[config.mk]
export PLATFORM = asap7
export DESIGN_NAME = corefifo_gray_conv_pipe
export DESIGN_NICKNAME = d
export VERILOG_FILES = /design/src/rtl/corefifo_gray_conv_pipe.sv
export SDC_FILE = /design/constraint.sdc
export NUM_CORES = 1
export LEC_CHECK = 0
export ABC_AREA = 1
export BUFFER_PORTS_ARGS = -buffer_cell BUFx2_ASAP7_75t_R
export CORE_MARGIN = 1
export CORE_UTILIZATION = 61
export CORNER = BC
export DETAILED_ROUTE_END_ITERATION = 16
export PLACE_DENSITY_LB_ADDON = 0.25
export SLEW_MARGIN = 20
export SYNTH_ARGS = -nofsm -noshare
export SYNTH_HDL_FRONTEND = slang
export SYNTH_SLANG_ARGS = --single-unit
export TNS_END_PERCENT = 20
[constraint.sdc]
# times in ps, capacitances in fF
create_clock -name clk -period 310 [get_ports clk]
set_input_delay 62 -clock clk [delete_from_list [all_inputs] [get_ports clk]]
set_output_delay 62 -clock clk [all_outputs]
set_load 0.5 [all_outputs]
[src/rtl/corefifo_gray_conv_pipe.sv]
// Pipelined Gray<->binary converter for CoreFIFO pointer paths, with a
// valid/ready handshake and a Gray single-bit-step checker on the input.
module corefifo_gray_conv_pipe #(
    parameter int ADDRWIDTH = 3,
    parameter int STAGES    = 2,
    parameter int MODE      = 0,
    parameter int ERRCNT_W  = 8
) (
    input  logic                clk,
    input  logic                reset,
    input  logic                in_valid,
    output logic                in_ready,
    input  logic [ADDRWIDTH:0]  code_in,
    output logic                out_valid,
    input  logic                out_ready,
    output logic [ADDRWIDTH:0]  code_out,
    output logic                err_flag,
    output logic [ERRCNT_W-1:0] err_cnt,
    input  logic                err_clr
);
    localparam int W = ADDRWIDTH + 1;
    localparam int C = (W + STAGES - 1) / STAGES;

    logic                      adv;
    logic                      acc_in;
    logic                      step_err;
    logic [STAGES:1]           vld_pipe;
    logic [STAGES:1][W-1:0]    dat_pipe;
    logic [STAGES:1][W-1:0]    stg_in;
    logic [STAGES:1][W-1:0]    stg_nxt;
    logic [W-1:0]              prev_code;
    logic                      prev_valid;

    // Whole pipe advances together; bubbles travel with the data.
    assign adv       = out_ready | ~out_valid;
    assign in_ready  = adv;
    assign acc_in    = in_valid & adv;
    assign out_valid = vld_pipe[STAGES];
    assign code_out  = dat_pipe[STAGES];

    always_comb begin
        stg_in    = '0;
        stg_in[1] = code_in;
        for (int s = 2; s <= STAGES; s++)
            stg_in[s] = dat_pipe[s-1];
    end

    // Stage s resolves its chunk of binary bits MSB-first; bits above the
    // chunk are already binary, bits below are still Gray.
    always_comb begin : p_conv
        logic [W-1:0] x;
        int hi, lo;
        stg_nxt = '0;
        x  = '0;
        hi = 0;
        lo = 0;
        for (int s = 1; s <= STAGES; s++) begin
            x  = stg_in[s];
            hi = ADDRWIDTH - (s - 1) * C;
            lo = ADDRWIDTH - s * C + 1;
            if (MODE == 0) begin
                for (int i = W - 2; i >= 0; i--)
                    if (i >= lo && i <= hi)
                        x[i] = x[i+1] ^ x[i];
            end else if (s == 1) begin
                x = x ^ (x >> 1);
            end
            stg_nxt[s] = x;
        end
    end

    always_ff @(posedge clk or posedge reset) begin
        if (reset) begin
            vld_pipe <= '0;
            dat_pipe <= '0;
        end else if (adv) begin
            vld_pipe[1] <= in_valid;
            dat_pipe[1] <= stg_nxt[1];
            for (int s = 2; s <= STAGES; s++) begin
                vld_pipe[s] <= vld_pipe[s-1];
                dat_pipe[s] <= stg_nxt[s];
            end
        end
    end

    // A synchronised Gray pointer may repeat or move one bit, never more.
    assign step_err = (MODE == 0) && acc_in && prev_valid &&
                      ($countones(code_in ^ prev_code) > 1);

    always_ff @(posedge clk or posedge reset) begin
        if (reset) begin
            prev_code  <= '0;
            prev_valid <= 1'b0;
        end else if (acc_in) begin
            prev_code  <= code_in;
            prev_valid <= 1'b1;
        end
    end

    // Clear takes effect before a same-cycle error is counted.
    always_ff @(posedge clk or posedge reset) begin
        if (reset) begin
            err_flag <= 1'b0;
            err_cnt  <= '0;
        end else if (err_clr) begin
            err_flag <= step_err;
            err_cnt  <= ERRCNT_W'(step_err);
        end else if (step_err) begin
            err_flag <= 1'b1;
            if (err_cnt != '1)
                err_cnt <= err_cnt + ERRCNT_W'(1);
        end
    end
endmodule

[asap7_excerpts/config.mk]
# From asap7/config.mk (excerpt)
# The design's config.mk overrides what is set with ?=.
export DONT_USE_CELLS          = *x1p*_ASAP7* *xp*_ASAP7*
export DONT_USE_CELLS          += SDF* ICG*
export IO_PLACER_H             ?= M4
export IO_PLACER_V             ?= M5
export MIN_ROUTING_LAYER       ?= M2
export MIN_CLK_ROUTING_LAYER   ?= M4
export MAX_ROUTING_LAYER       ?= M7
[asap7_excerpts/tech.lef]
# From asap7/lef/asap7_tech_1x_201209.lef (excerpt)
LAYER M2
  TYPE ROUTING ;
  DIRECTION HORIZONTAL ;
  WIDTH 0.018 ;
  PITCH 0.045 0.036 ;
END M2
LAYER M3
  TYPE ROUTING ;
  DIRECTION VERTICAL ;
  PITCH 0.036 ;
  WIDTH 0.018 ;
END M3
LAYER M4
  TYPE ROUTING ;
  DIRECTION HORIZONTAL ;
  PITCH 0.048 ;
  WIDTH 0.024 ;
END M4
LAYER M5
  TYPE ROUTING ;
  DIRECTION VERTICAL ;
  PITCH 0.048 ;
  WIDTH 0.024 ;
END M5
LAYER M6
  TYPE ROUTING ;
  DIRECTION HORIZONTAL ;
  PITCH 0.064 ;
  WIDTH 0.032 ;
END M6
LAYER M7
  TYPE ROUTING ;
  DIRECTION VERTICAL ;
  PITCH 0.064 ;
  WIDTH 0.032 ;
  TYPE ROUTING ;
  DIRECTION VERTICAL ;
END M7
# From asap7/lef/asap7sc7p5t_28_R_1x_220121a.lef (excerpt)
SITE asap7sc7p5t
  CLASS CORE ;
  SIZE 0.054 BY 0.270 ;
END asap7sc7p5t
[asap7_excerpts/setRC.tcl]
# From asap7/setRC.tcl (excerpt)
# kohm/um and fF/um, for estimates until the routed wires are extracted.
set_layer_rc -layer M2 -resistance 4.62311E-02 -capacitance 1.84542E-01
set_layer_rc -layer M3 -resistance 3.63251E-02 -capacitance 1.53955E-01
set_layer_rc -layer M4 -resistance 2.03083E-02 -capacitance 1.89434E-01
set_layer_rc -layer M5 -resistance 1.93005E-02 -capacitance 1.71593E-01
set_layer_rc -layer M6 -resistance 1.18619E-02 -capacitance 1.76146E-01
set_layer_rc -layer M7 -resistance 1.25311E-02 -capacitance 1.47030E-01
set_wire_rc -signal -resistance 3.23151E-02 -capacitance 1.73323E-01
set_wire_rc -clock -resistance 5.13971E-02 -capacitance 1.44549E-01
[asap7_excerpts/cells.lib]
/* An excerpt, not the whole library; the values are those that the flow read. It holds, for a
   selection of cell families, the type with the most instances after synthesis of the first run. It
   also covers part of the worst setup path after layout of the first run. Some of that path's arcs
   have their delay table, with only the index points near the path's slews and loads. All files
   have the units and conditions of the first. Other cells, attributes and tables are omitted. */
/* asap7/lib/NLDM/asap7sc7p5t_INVBUF_RVT_FF_nldm_220122.lib.gz */
library (asap7sc7p5t_INVBUF_RVT_FF_nldm_211120) {
  delay_model : table_lookup;
  capacitive_load_unit (1,ff);
  leakage_power_unit : "1pW";
  time_unit : "1ps";
  voltage_unit : "1V";
  nom_temperature : 0;
  nom_voltage : 0.77;
  operating_conditions (PVT_0P77V_0C) {
    process : 1;
    temperature : 0;
    voltage : 0.77;
  }
  lu_table_template (delay_template_7x7_x1) {
    variable_1 : input_net_transition;
    variable_2 : total_output_net_capacitance;
  }
  cell (BUFx2_ASAP7_75t_R) {
    area : 0.0729;
    pin (Y) {
      direction : output;
      function : "A";
      timing () {
        related_pin : "A";
        timing_sense : positive_unate;
        timing_type : combinational;
        cell_rise (delay_template_7x7_x1) {
          index_1 ("10, 20, 40");
          index_2 ("1.44, 2.88");
          values ( \
            "14.375, 16.6819", \
            "17.1077, 19.4002", \
            "20.8177, 23.184" \
          );
        }
      }
    }
    pin (A) {
      direction : input;
      capacitance : 0.577042;
    }
  }
  cell (BUFx3_ASAP7_75t_R) {
    area : 0.08748;
    pin (Y) {
      direction : output;
      function : "A";
      timing () {
        related_pin : "A";
        timing_sense : positive_unate;
        timing_type : combinational;
        cell_rise (delay_template_7x7_x1) {
          index_1 ("5, 10, 20");
          index_2 ("11.52, 23.04, 46.08");
          values ( \
            "21.4832, 31.7658, 52.1587", \
            "22.9715, 33.2555, 53.6453", \
            "25.6585, 35.9459, 56.3511" \
          );
        }
      }
    }
    pin (A) {
      direction : input;
      capacitance : 0.693513;
    }
  }
  cell (INVx1_ASAP7_75t_R) {
    area : 0.04374;
    pin (Y) {
      direction : output;
      function : "!A";
      timing () {
        related_pin : "A";
        timing_sense : negative_unate;
        timing_type : combinational;
        cell_rise (delay_template_7x7_x1) {
          index_1 ("20, 40, 80");
          index_2 ("0.72, 1.44");
          values ( \
            "8.68634, 11.5546", \
            "11.5826, 15.3862", \
            "15.5679, 20.7902" \
          );
        }
      }
    }
    pin (A) {
      direction : input;
      capacitance : 0.683716;
    }
  }
}
/* asap7/lib/NLDM/asap7sc7p5t_SIMPLE_RVT_FF_nldm_211120.lib.gz */
library (asap7sc7p5t_SIMPLE_RVT_FF_nldm_250407) {
  lu_table_template (delay_template_7x7) {
    variable_1 : input_net_transition;
    variable_2 : total_output_net_capacitance;
  }
  cell (NAND2x1_ASAP7_75t_R) {
    area : 0.08748;
    cell_leakage_power : 73.0228;
    leakage_power () {
      value : 73.0228;
    }
    pin (Y) {
      direction : output;
      function : "(!A) + (!B)";
    }
    pin (A) {
      direction : input;
      capacitance : 1.07898;
    }
    pin (B) {
      direction : input;
      capacitance : 1.08055;
    }
  }
  cell (NOR2x1_ASAP7_75t_R) {
    area : 0.08748;
    cell_leakage_power : 45.8729;
    leakage_power () {
      value : 45.8729;
    }
    pin (Y) {
      direction : output;
      function : "(!A * !B)";
      timing () {
        related_pin : "A";
        timing_sense : negative_unate;
        timing_type : combinational;
        cell_fall (delay_template_7x7) {
          index_1 ("10, 20, 40");
          index_2 ("2.88, 5.76, 11.52, 23.04");
          values ( \
            "13.7406, 20.5226, 33.9263, 60.629", \
            "16.8839, 23.7075, 37.1277, 63.8568", \
            "21.8466, 29.9675, 43.6113, 70.3589" \
          );
        }
      }
    }
    pin (A) {
      direction : input;
      capacitance : 1.08944;
    }
    pin (B) {
      direction : input;
      capacitance : 1.10419;
    }
  }
}
/* asap7/lib/NLDM/asap7sc7p5t_SEQ_RVT_FF_nldm_220123.lib */
library (asap7sc7p5t_SEQ_RVT_FF_nldm_220123) {
  lu_table_template (delay_template_7x7) {
    variable_1 : input_net_transition;
    variable_2 : total_output_net_capacitance;
  }
  cell (DFFASRHQNx1_ASAP7_75t_R) {
    area : 0.37908;
    leakage_power () {
      value : 190.671;
    }
    pin (QN) {
      direction : output;
      function : "IQN";
      timing () {
        related_pin : "CLK";
        timing_sense : non_unate;
        timing_type : rising_edge;
        cell_rise (delay_template_7x7) {
          index_1 ("10, 20, 40");
          index_2 ("2.88, 5.76, 11.52");
          values ( \
            "47.8334, 57.5094, 74.0094", \
            "50.5411, 60.2201, 76.7139", \
            "54.4694, 64.1477, 80.6348" \
          );
        }
      }
    }
    pin (CLK) {
      direction : input;
      capacitance : 0.503152;
    }
    pin (D) {
      direction : input;
      capacitance : 0.623429;
    }
    pin (RESETN) {
      direction : input;
      capacitance : 0.802909;
    }
    pin (SETN) {
      direction : input;
      capacitance : 1.16446;
    }
    ff (IQN,IQNN) {
      clear : "!SETN";
      clocked_on : "CLK";
      next_state : "!D";
      preset : "!RESETN";
    }
  }
}
[Word level (Yosys, flattened, before mapping)]
Cells that the tools add are included.
Storage, ports and cells
  flip-flop bits (word level): 24
  bits of input ports: 9
  output and inout bits: 15
  logic and storage cells: 30
Cells by class
  add/sub/neg operators: 4
  magnitude comparators: 1
  equal/unequal tests: 1
  muxes and demuxes: 5
  bitwise logic cells: 7
  reductions and logical operators: 5
Operators with widths (number)
  $mux 8: 3
  $add 8x1->8 const B: 1
  $ne 8x8->1 const B: 1
  $add 1x1->2: 2
  $reduce_bool 2->1: 2
  $xor 4x4->4: 1
  $add 2x2->3: 1
  $gt 3x1->1 const B: 1
  $xor 1x1->1: 3
  $logic_and 1x1->1: 2
  $mux 1: 2
  $reduce_and 2->1: 1
  $and 1x1->1: 1
  $not 1->1: 1
  $or 1x1->1: 1

[Depth between registers and ports, before layout]
Gate-level depths: netlist of the first run.
  depth after elaboration: 7
  depth in mapped cells: 8
  gate-level depth less buffers: 8

[Worst setup path after synthesis of the first run]
No wires, ideal clock.
  path type: input port to output port
  start point: in out_ready
  end point: out in_ready
  arrival: 125.0 ps
  required time: 248.0 ps
  slack: 123.0 ps
  cell stages on the path: 3
  cells stage by stage: NOR2x1 INVx1 BUFx3
Between the ends
  word-level cells in the longest chain between the ends: 1
Ends and longest elaborated chain
  start: declaration: line 15  | input logic out_ready,
  $or 1x1->1: line 35  | assign adv = out_ready | ~out_valid;
  end: declaration: line 12  | output logic in_ready,
No other way between the ends.

[Worst setup path after layout of the first run]
  start point: reg vld_pipe[2] (netlist bit)
  end point: out in_ready
Between the ends
  word-level cells in the longest chain between the ends: 2
Ends and longest elaborated chain
  start: declaration: line 27  | logic [STAGES:1] vld_pipe;
  start signal: indexed assignment: line 80  | vld_pipe[s] <= vld_pipe[s-1];
  $not 1->1: line 35
  $or 1x1->1: line 35
No other way between the ends.

[The excerpt's cells in the synthesized netlist of the first run]
Cells by type
  DFFASRHQNx1: number 24, area 9.098 µm²
  NOR2x1: number 23, area 2.012 µm²
  NAND2x1: number 20, area 1.750 µm²
  INVx1: number 18, area 0.787 µm²
  BUFx2: number 5, area 0.364 µm²
  BUFx3: number 1, area 0.087 µm²
  types not in the excerpt (18): number 61, area 7.407 µm²
  total: number 152, area 21.506 µm²

[Worst setup path after layout of the first run, arc by arc]
With extracted wires. A load is pins plus wire; the timer also models wire resistance, so a delay can differ from the table's value at that load.
Launch
  path type: flip-flop to output port
  clock arrival at the launching flip-flop: 36.7 ps
Arcs
  DFFASRHQNx1: pins CLK->QN, edges rise->rise, input wire delay 0.0 ps, input slew 31.1 ps, load 3.10 fF, cell delay 53.4 ps, output arrival 90.1 ps
  NOR2x1: pins A->Y, edges rise->fall, input wire delay 0.2 ps, input slew 29.0 ps, load 7.27 fF, cell delay 29.8 ps, output arrival 120.0 ps
  INVx1: pins A->Y, edges fall->rise, input wire delay 0.5 ps, input slew 44.2 ps, load 0.75 fF, cell delay 12.1 ps, output arrival 132.6 ps
  BUFx3: pins A->Y, edges rise->rise, input wire delay 0.0 ps, input slew 14.2 ps, load 11.57 fF, cell delay 23.5 ps, output arrival 156.2 ps
  BUFx2: pins A->Y, edges rise->rise, input wire delay 1.5 ps, input slew 27.8 ps, load 0.66 fF, cell delay 17.3 ps, output arrival 175.0 ps
End of the path
  arrival: 175.1 ps
  required time: 248.0 ps
  slack: 72.9 ps

==> metrics.csv, run 1 <==
metric,value,unit
outcome,"finished, final reports clean",
post-synthesis cell type count,24,
CP endpoint kind,primary output,
chip width,7.94,um
total number of vias,1292,
Diodes inserted,0,
Setup Skew,3.74,ps
"Cell Area, Synth",21.5,um2
yosys warns,1,
Max clock buf depth,2,
Total Nets Final,207,
DRC viols,0,
area delta synth->final,17.8,%
XOR/XNOR Fraction of Synth Area,8.47,%
Final min period,237,ps
H-tree depth,1,
crit path DAT,175,ps
total gr overflow,0,
"Max FO, Critical Path",12,
drt total wl,323,um
hpwl dp,266,um
final std cells w/o fill,239,
clock slew at the register clock pins of the worst setup and hold paths,31,ps
Resize count post-CTS,0,
Worst Tran Pin Value,143,ps
largest net degree at the start of global routing,25,
"Req. time, crit path",248,ps
DRT Pass-1 Iters,3,
register area share after synthesis,42.3,%
Clock Tree Root,BUFx2,
vias per cell,5.41,
first-pass GRT wire length,538,um
RSZ-0062 raised after global routing,no,
row count,21,
1st-iter DRT viols,35,
post-synthesis simple-gate area fraction,28.8,%
gr usage total,6.98,%
die height,7.94,um
fillers,161,
Die Area,63.0,um2
largest family of logic cells by synthesized area,simple AND/OR/NAND/NOR gates,
Setup CP Type,reg2out,
"Clk Latency, worst-skew pair",37,ps
Slew Limit Fails,0,
Placer Congestion,0.499,
I/O pins,24,
adder-cell share of the synthesized area,0,%
CTS buffer count,3,
"commonest non-fill, non-tap cell in the layout",BUFx2,
final setup violation count,0,
endpoints failing hold,0,
fin util,75.9,%
share of layout cells above drive strength 1,27.9,%
Initial Util,64.4,%
Final TNS setup,0,ps
vias in the first global route,1265,
Core Region,33.4,um2
Wirelength per Cell,1.35,um
Synth Area per Inst,0.141,um2
Critical Path Source Type,flip-flop,
CTS tree,built,
worst hold slack,36.0,ps
Yosys reg bits,24,
port buffer count,23,
worst vdd ir,0.00758,V
Cells after DPL,235,
FMAX,4.22,GHz
HP Class,in2reg,
Rel. slew slack,55.3,%
"commonest non-fill, non-tap cells in the layout","BUFx2, DFFASRHQNx1, TIEHIx1",
final period utilization,76.5,%
Cells after Synth,152,
post-synthesis compound-gate area fraction,13.3,%
Static Leak,12.0,nW
Setup Buffers After CTS,0,
remaining antenna violation count,0,
Num Clock Sinks,24,
power per cell area,11800,mW/mm2
# Max-Cap Violations,0,
hold_buf cts,0,
sequential cells by signal, indices dropped and copies added, names as in the netlist:
| register | flops |
|---|---|
| err_cnt | 8 |
| code_out | 4 |
| dat_pipe | 4 |
| prev_code | 4 |
| vld_pipe | 2 |
| err_flag | 1 |
| prev_valid | 1 |
critical path, stage by stage (launching register included):
cell and delay (ps):
DFFASRHQNx1 53, NOR2x1 30, INVx1 12, BUFx3 24, BUFx2 17
final timing paths:
path                               from           to  slack [ps]  cells after the start
max                         vld_pipe[2]     in_ready          73                      4
min                            in_valid   prev_valid          36                      3
max reg2reg                prev_code[2]   err_cnt[4]         121                      8
max in group asynchronous         reset   err_cnt[6]         230                      2
min in group asynchronous         reset  code_out[3]          56                      2
min reg2reg                 vld_pipe[1]  vld_pipe[2]          40                      1
Yosys cell counts (all sizes together):
| master | count | area, um2 |
|---|---|---|
| NOR2 | 27 | 2.60 |
| DFFASRHQN | 24 | 9.10 |
| NAND2 | 23 | 2.19 |
| INV | 22 | 1.04 |
| AO21 | 14 | 1.22 |
| XOR2 | 7 | 1.12 |
| BUF | 6 | 0.452 |
| OAI21 | 5 | 0.583 |
| AOI21 | 4 | 0.467 |
| OA21 | 4 | 0.408 |
| XNOR2 | 4 | 0.700 |
| AND2 | 3 | 0.262 |
| AND3 | 3 | 0.379 |
| NAND3 | 2 | 0.452 |
| NOR3 | 2 | 0.321 |
| AOI211 | 1 | 0.175 |
| TIEHI | 1 | 0.0437 |
power breakdown:
part           internal (mW)  leakage (nW)  switching [mW]
clock network         0.0152         0.179          0.0366
registers              0.114          2.70          0.0179
logic                 0.0541          9.11          0.0621
routing by layer:
metal	global-route usage [%]	wire length (um)
M3	14.7	172
M4	2.34	21
M5	3.00	14
M2	14.1	113
M6	0	0
M7	0	0
per-stage QoR:
stage                     total power [mW]  area (um2)  setup slack, ps
after floorplan                      0.231        22.5              123
after global placement               0.249        25.0             97.6
after detailed placement             0.252        25.0             96.7
after CTS                            0.303        25.3             72.4
after global routing                 0.311        25.3             66.0
final                                0.300        25.3             72.9
kinds of logic (layout without fill, tap and decap cells):
| family | after synthesis | in the layout |
|---|---|---|
| xor gates and xnor gates | 11 | 11 |
| and+or+nand+nor | 60 | 60 |
| buffers and inverters | 28 | 50 |
| AOI/OAI and AO/OA | 28 | 28 |
| DFF | 24 | 24 |
| other | 1 | 24 |
layout make-up:
cell class,instances,area [um2],share of cell area [%]
clock buffer,3,0.219,0.863
clock inverter,1,0.0729,0.288
tap,42,1.22,4.83
timing repair buffer,24,1.76,6.96
sequential,24,9.10,35.9
multi-input combinational,99,10.9,42.9
tie,24,1.05,4.14
inverter,22,1.04,4.09
Note: power is estimated with default switching activity, not from simulation.
==> inputs of run 2 (changes only) <==
ABC_AREA = 0   (was 1)
CORE_UTILIZATION = 50   (was 61)
clock period = 210 ps   (was 310 ps; I/O delays follow)
==> metrics.csv, run 2 <==
metric,value,unit
outcome,"finished, final reports clean",
Setup Skew,2.96,ps
endpoints failing hold,0,
HP Start,err_clr,
reg2reg end,err_cnt[7],
hpwl dp,210,um
crit path DAT,218,ps
# Max-Cap Violations,0,
Setup Buffers After CTS,0,
placed cell areas,22.4,um2
"Max FO, Critical Path",9,
vias per cell,5.56,
worst reg-to-reg path cell count,6,
I/O pins,24,
worst hold slack,11.5,ps
Diodes inserted,0,
register area share after synthesis,49.6,%
"Clk Latency, worst-skew pair",36,ps
Die Area,64.9,um2
internal power,282,uW
1st-iter DRT viols,17,
Final min period,194,ps
Setup CP Type,reg2reg,
total number of vias,1195,
largest net degree at the start of global routing,25,
die height,8.06,um
hold_buf cts,0,
worst vdd ir,0.00577,V
DRC viols,0,
Synth Area per Inst,0.150,um2
Resize count post-CTS,1,
post-synthesis cell type count,26,
Rel. slew slack,54.5,%
Clk pwr share,22.4,%
CTS tree,built,
top cell type's share of synthesized area,49.6,%
row count,22,
Placer Congestion,0.491,
FMAX,5.14,GHz
grt M3 use,10.1,%
RSZ-0062 raised after global routing,no,
M4 layer usage reported by global route,1.76,%
chip width,8.06,um
total gr overflow,0,
reg2reg start,prev_code[2],
Switching Share,31.8,%
HP Class,in2reg,
final setup violation count,0,
Yosys reg bits,24,
clock slew at the register clock pins of the worst setup and hold paths,29,ps
Core Region,35.6,um2
gr usage total,5.65,%
"commonest non-fill, non-tap cell in the layout",BUFx2,
GR peak layer,M2,
most numerous cell in the Yosys netlist,DFFASRHQNx1,
fin area,22.8,um2
Pwr Total,413,uW
Slew Limit Fails,0,
Biggest register,err_cnt,
dominant synthesized flop cell,DFFASRHQNx1,
Wirelength per Cell,1.28,um
dominant cells by area after synthesis,"DFFASRHQNx1, XOR2x2, OAI21x1",
CP endpoint kind,flip-flop,
yosys warns,1,
Logic pwr share,33.7,%
Cells after Synth,122,
Clock Tree Root,BUFx2,
commonest cells in the netlist,"DFFASRHQNx1, INVx1, NAND2x1, NOR2x1",
Num Clock Sinks,24,
DRT Pass-1 Iters,3,
max FFs per register,8,
CTS buffer count,3,
Hold Path Depth,2,
"Req. time, crit path",233,ps
Total Nets Final,181,
port buffer count,23,
Initial Util,51.6,%
Psw,131,uW
cell taking the most area after synthesis,DFFASRHQNx1,
GR Util M2,13.1,%
Static Leak,10.8,nW
Max clock buf depth,2,
"commonest non-fill, non-tap cells in the layout","BUFx2, DFFASRHQNx1, TIEHIx1",
fin util,64.0,%
final period utilization,92.6,%
remaining antenna violation count,0,
share of layout cells above drive strength 1,38.0,%
power per cell area,18100,mW/mm2
H-tree depth,1,
area delta synth->final,24.2,%
"Async S/R FF share, synth",100,%
Final TNS setup,0,ps
first-pass GRT wire length,476,um
Worst Tran Pin Value,145,ps
drt total wl,276,um
Critical Path Source Type,flip-flop,
vias in the first global route,1067,
"Cell Area, Synth",18.4,um2
"Endpoint, Worst Hold",err_cnt[7],
R2R setup slack,16,ps
power share of the sequential group,43.8,%
==> run 2: cell count changes in the layout (fill, tap and decap cells not counted), sizes merged, moves of 3 or more <==
cell / previous run / this run
NOR2: 27 / 8
NAND2: 23 / 8
AO21: 14 / 7
BUF: 27 / 34
INV: 23 / 17
OR4: 0 / 5
OR3: 0 / 4
AOI21: 4 / 1
OA21: 4 / 7
OR2: 0 / 3
XNOR2: 4 / 1
==> run 2: power groups by stage <==
stage               Clock [mW]  Combinational, mW  Sequential (mW)
finish                  0.0926              0.139            0.181
floorplan                    0              0.109            0.187
detailed placement           0              0.140            0.185
CTS                     0.0945              0.140            0.181
global route            0.0988              0.146            0.182
global placement             0              0.139            0.185
==> run 2: cells by family (layout without fill, tap and decap cells) <==
| logic type | count (synthesis) | count (layout) | share of synthesized area (%) |
|---|---|---|---|
| simple gates | 39 | 39 | 20.6 |
| flops | 24 | 24 | 49.6 |
| buf+inv | 25 | 51 | 7.31 |
| compound gates | 26 | 26 | 16.2 |
| xor+xnor | 7 | 7 | 6.12 |
| other cells | 1 | 24 | 0.238 |
==> run 2: how the worst max path moves through the flow <==
| stage | startpoint | to | slack, ps | cells after the start |
|---|---|---|---|---|
| after floorplan | err_cnt[0] | err_cnt[2] | 14 | 5 |
| after global placement | code_in[0] | err_cnt[7] | 12 | 7 |
| after detailed placement | code_in[0] | err_cnt[7] | 10 | 7 |
| after CTS | vld_pipe[2] | in_ready | 15 | 3 |
| after global routing | vld_pipe[2] | in_ready | 8 | 3 |
| final | prev_code[2] | err_cnt[7] | 16 | 6 |
==> run 2: stage by stage <==
stage | setup WS [ps] | instances
after global routing | 7.95 | 215
final | 15.6 | 215
after global placement | 11.5 | 211
after floorplan | 14.3 | 145
after CTS | 14.9 | 215
after detailed placement | 9.80 | 211
==> run 2: layout make-up <==
class,instances,area [um2]
Fill cell,192,12.8
Timing Repair Buffer,30,2.35
Tap cell,44,1.28
Multi-Input combinational cell,72,7.87
Inverter,17,0.758
Tie cell,24,1.05
Sequential cell,24,9.10
Clock buffer,4,0.394
==> run 2: layer usage <==
metal / vias to the layer above / wire [um] / share of wire (%)
M1: 470 / - / -
M2: 659 / 115 / 42
M3: 50 / 126 / 46
M4: 16 / 18 / 6.5
M5: 0 / 16 / 5.8
M6: 0 / 0 / 0
M7: - / 0 / 0
==> run 2: critical path: stages (launching register included) <==
cell and delay [ps]:
DFFASRHQNx1 50, XOR2x2 22, OA211x2 29, OR3x1 28, BUFx6f 19, OR3x1 22
AOI21x1 9
==> inputs of run 3 (changes only) <==
CELL_PAD_IN_SITES_DETAIL_PLACEMENT = 1   (was default)
CELL_PAD_IN_SITES_GLOBAL_PLACEMENT = 1   (was default)
CORE_UTILIZATION = 40   (was 50)
MAX_ROUTING_LAYER = M5   (was default)
==> metrics.csv, run 3 (synthesis gave the netlist of run 2 again) <==
metric,value,unit
outcome,"finished, final reports clean",
RSZ-0062 raised after global routing,no,
gr usage total,7.31,%
HP Class,in2reg,
share of layout cells above drive strength 1,37.8,%
hold_buf cts,0,
"Clk Latency, worst-skew pair",37,ps
vias in the first global route,1182,
internal power,283,uW
Psw,136,uW
placed cell areas,22.6,um2
Wirelength per Cell,1.53,um
H-tree depth,1,
"Req. time, crit path",168,ps
Rel. slew slack,52.2,%
total gr overflow,0,
Static Leak,10.9,nW
fin area,23.0,um2
Cells after DPL,216,
DRC viols,0,
Final TNS setup,0,ps
clock slew at the register clock pins of the worst setup and hold paths,31,ps
"Critical Path, Cell by Cell",NOR2x1 > INVx1 > BUFx2,
chip width,8.77,um
Setup CP Type,reg2out,
power per cell area,18200,mW/mm2
"commonest non-fill, non-tap cell in the layout",BUFx2,
max FFs per register,8,
Biggest register,err_cnt,
1st-iter DRT viols,23,
CP endpoint kind,primary output,
FMAX,5.02,GHz
CTS buffer count,3,
worst vdd ir,0.00350,V
Max clock buf depth,2,
total number of vias,1204,
largest net degree at the start of global routing,25,
Clock Tree Root,BUFx2,
DRT Pass-1 Iters,2,
"slowest stage delay, CP",54,ps
Critical Path Source Type,flip-flop,
Worst Tran Pin Value,153,ps
drt total wl,337,um
vias per cell,5.47,
I/O pins,24,
final period utilization,94.8,%
first-pass GRT wire length,542,um
Crit path max-delay family,flip-flops,
area delta synth->final,25.3,%
# Max-Cap Violations,0,
Switching Share,32.4,%
endpoints failing hold,0,
port buffer count,23,
Slowest cell on crit path,DFFASRHQNx1,
hpwl dp,262,um
power share of the sequential group,43.3,%
die height,8.77,um
crit path DAT,157,ps
remaining antenna violation count,0,
Setup Skew,2.96,ps
CP Buf/Inv Count,2,
"commonest non-fill, non-tap cells in the layout","BUFx2, DFFASRHQNx1, TIEHIx1",
CTS tree,built,
Final min period,199,ps
Core Region,43.4,um2
Num Clock Sinks,24,
Placer Congestion,0.509,
Diodes inserted,0,
worst hold slack,11.1,ps
row count,24,
Slew Limit Fails,0,
"Max FO, Critical Path",8,
final std cells w/o fill,220,
Die Area,77.0,um2
Setup Buffers After CTS,0,
Logic pwr share,33.8,%
Resize count post-CTS,0,
Total Nets Final,182,
Initial Util,42.3,%
final setup violation count,0,
Clk pwr share,22.8,%
[run 3: cell types whose count changed in the layout (fill, tap and decap cells not counted)]
| cell | before | now |
|---|---|---|
| INVx2 | 1 | 0 |
| BUFx3 | 6 | 7 |
| INVx1 | 16 | 17 |
[run 3: worst paths after layout]
check                      slack (ps)    startpoint           to  cells after the start
hold reg to reg                    38    prev_valid   prev_valid                      1
max in group asynchronous         146         reset  dat_pipe[2]                      2
hold / removal                     11       err_clr   err_cnt[7]                      2
setup / recovery                   11   vld_pipe[2]     in_ready                      3
min in group asynchronous          38         reset   err_cnt[2]                      2
setup reg to reg                   16  prev_code[1]   err_cnt[7]                      6
[run 3: stage by stage]
step	setup slack (ps)	power, mW	util, %
floorplan	14.3	0.296	-
global placement	12.9	0.326	52.1
detailed placement	11.0	0.328	52.1
CTS	9.40	0.421	53.0
global route	4.70	0.432	53.0
finish	11.0	0.418	53.0
[run 3: power by group through the flow]
stage / clock network, mW / registers [mW] / logic [mW]
5_1_grt: 0.101 / 0.183 / 0.149
2_1_floorplan: 0 / 0.187 / 0.109
6_report: 0.0955 / 0.181 / 0.142
3_5_place_dp: 0 / 0.186 / 0.142
4_1_cts: 0.0965 / 0.182 / 0.143
3_3_place_gp: 0 / 0.185 / 0.141
[run 3: per-layer routing]
layer  vias to the layer above  part of all wire, %  routed length, um  global-route usage [%]
M1                         472                    -                  -                       -
M2                         673                   45                150                    13.0
M3                          43                   46                156                    10.7
M4                          16                  4.2                 14                    1.45
M5                           0                  4.5                 15                    2.36
M6                           0                    0                  0                       -
M7                           -                    0                  0                       -
[run 3: area by class of cell]
type                            count  area, um2
Fill cell                         316       20.4
Clock buffer                        4      0.394
Inverter                           17      0.744
Sequential cell                    24       9.10
Tie cell                           24       1.05
Timing Repair Buffer               31       2.43
Multi-Input combinational cell     72       7.87
Tap cell                           48       1.40
[run 3: worst reg2reg max path: cells and delay by family (launching register included)]
family	cells	stage delay (ps)
AO/OA/AOI/OAI	2	37
XOR/XNOR	1	23
flip-flops	1	52
buffers and inverters	1	19
AND/OR/NAND/NOR	2	49
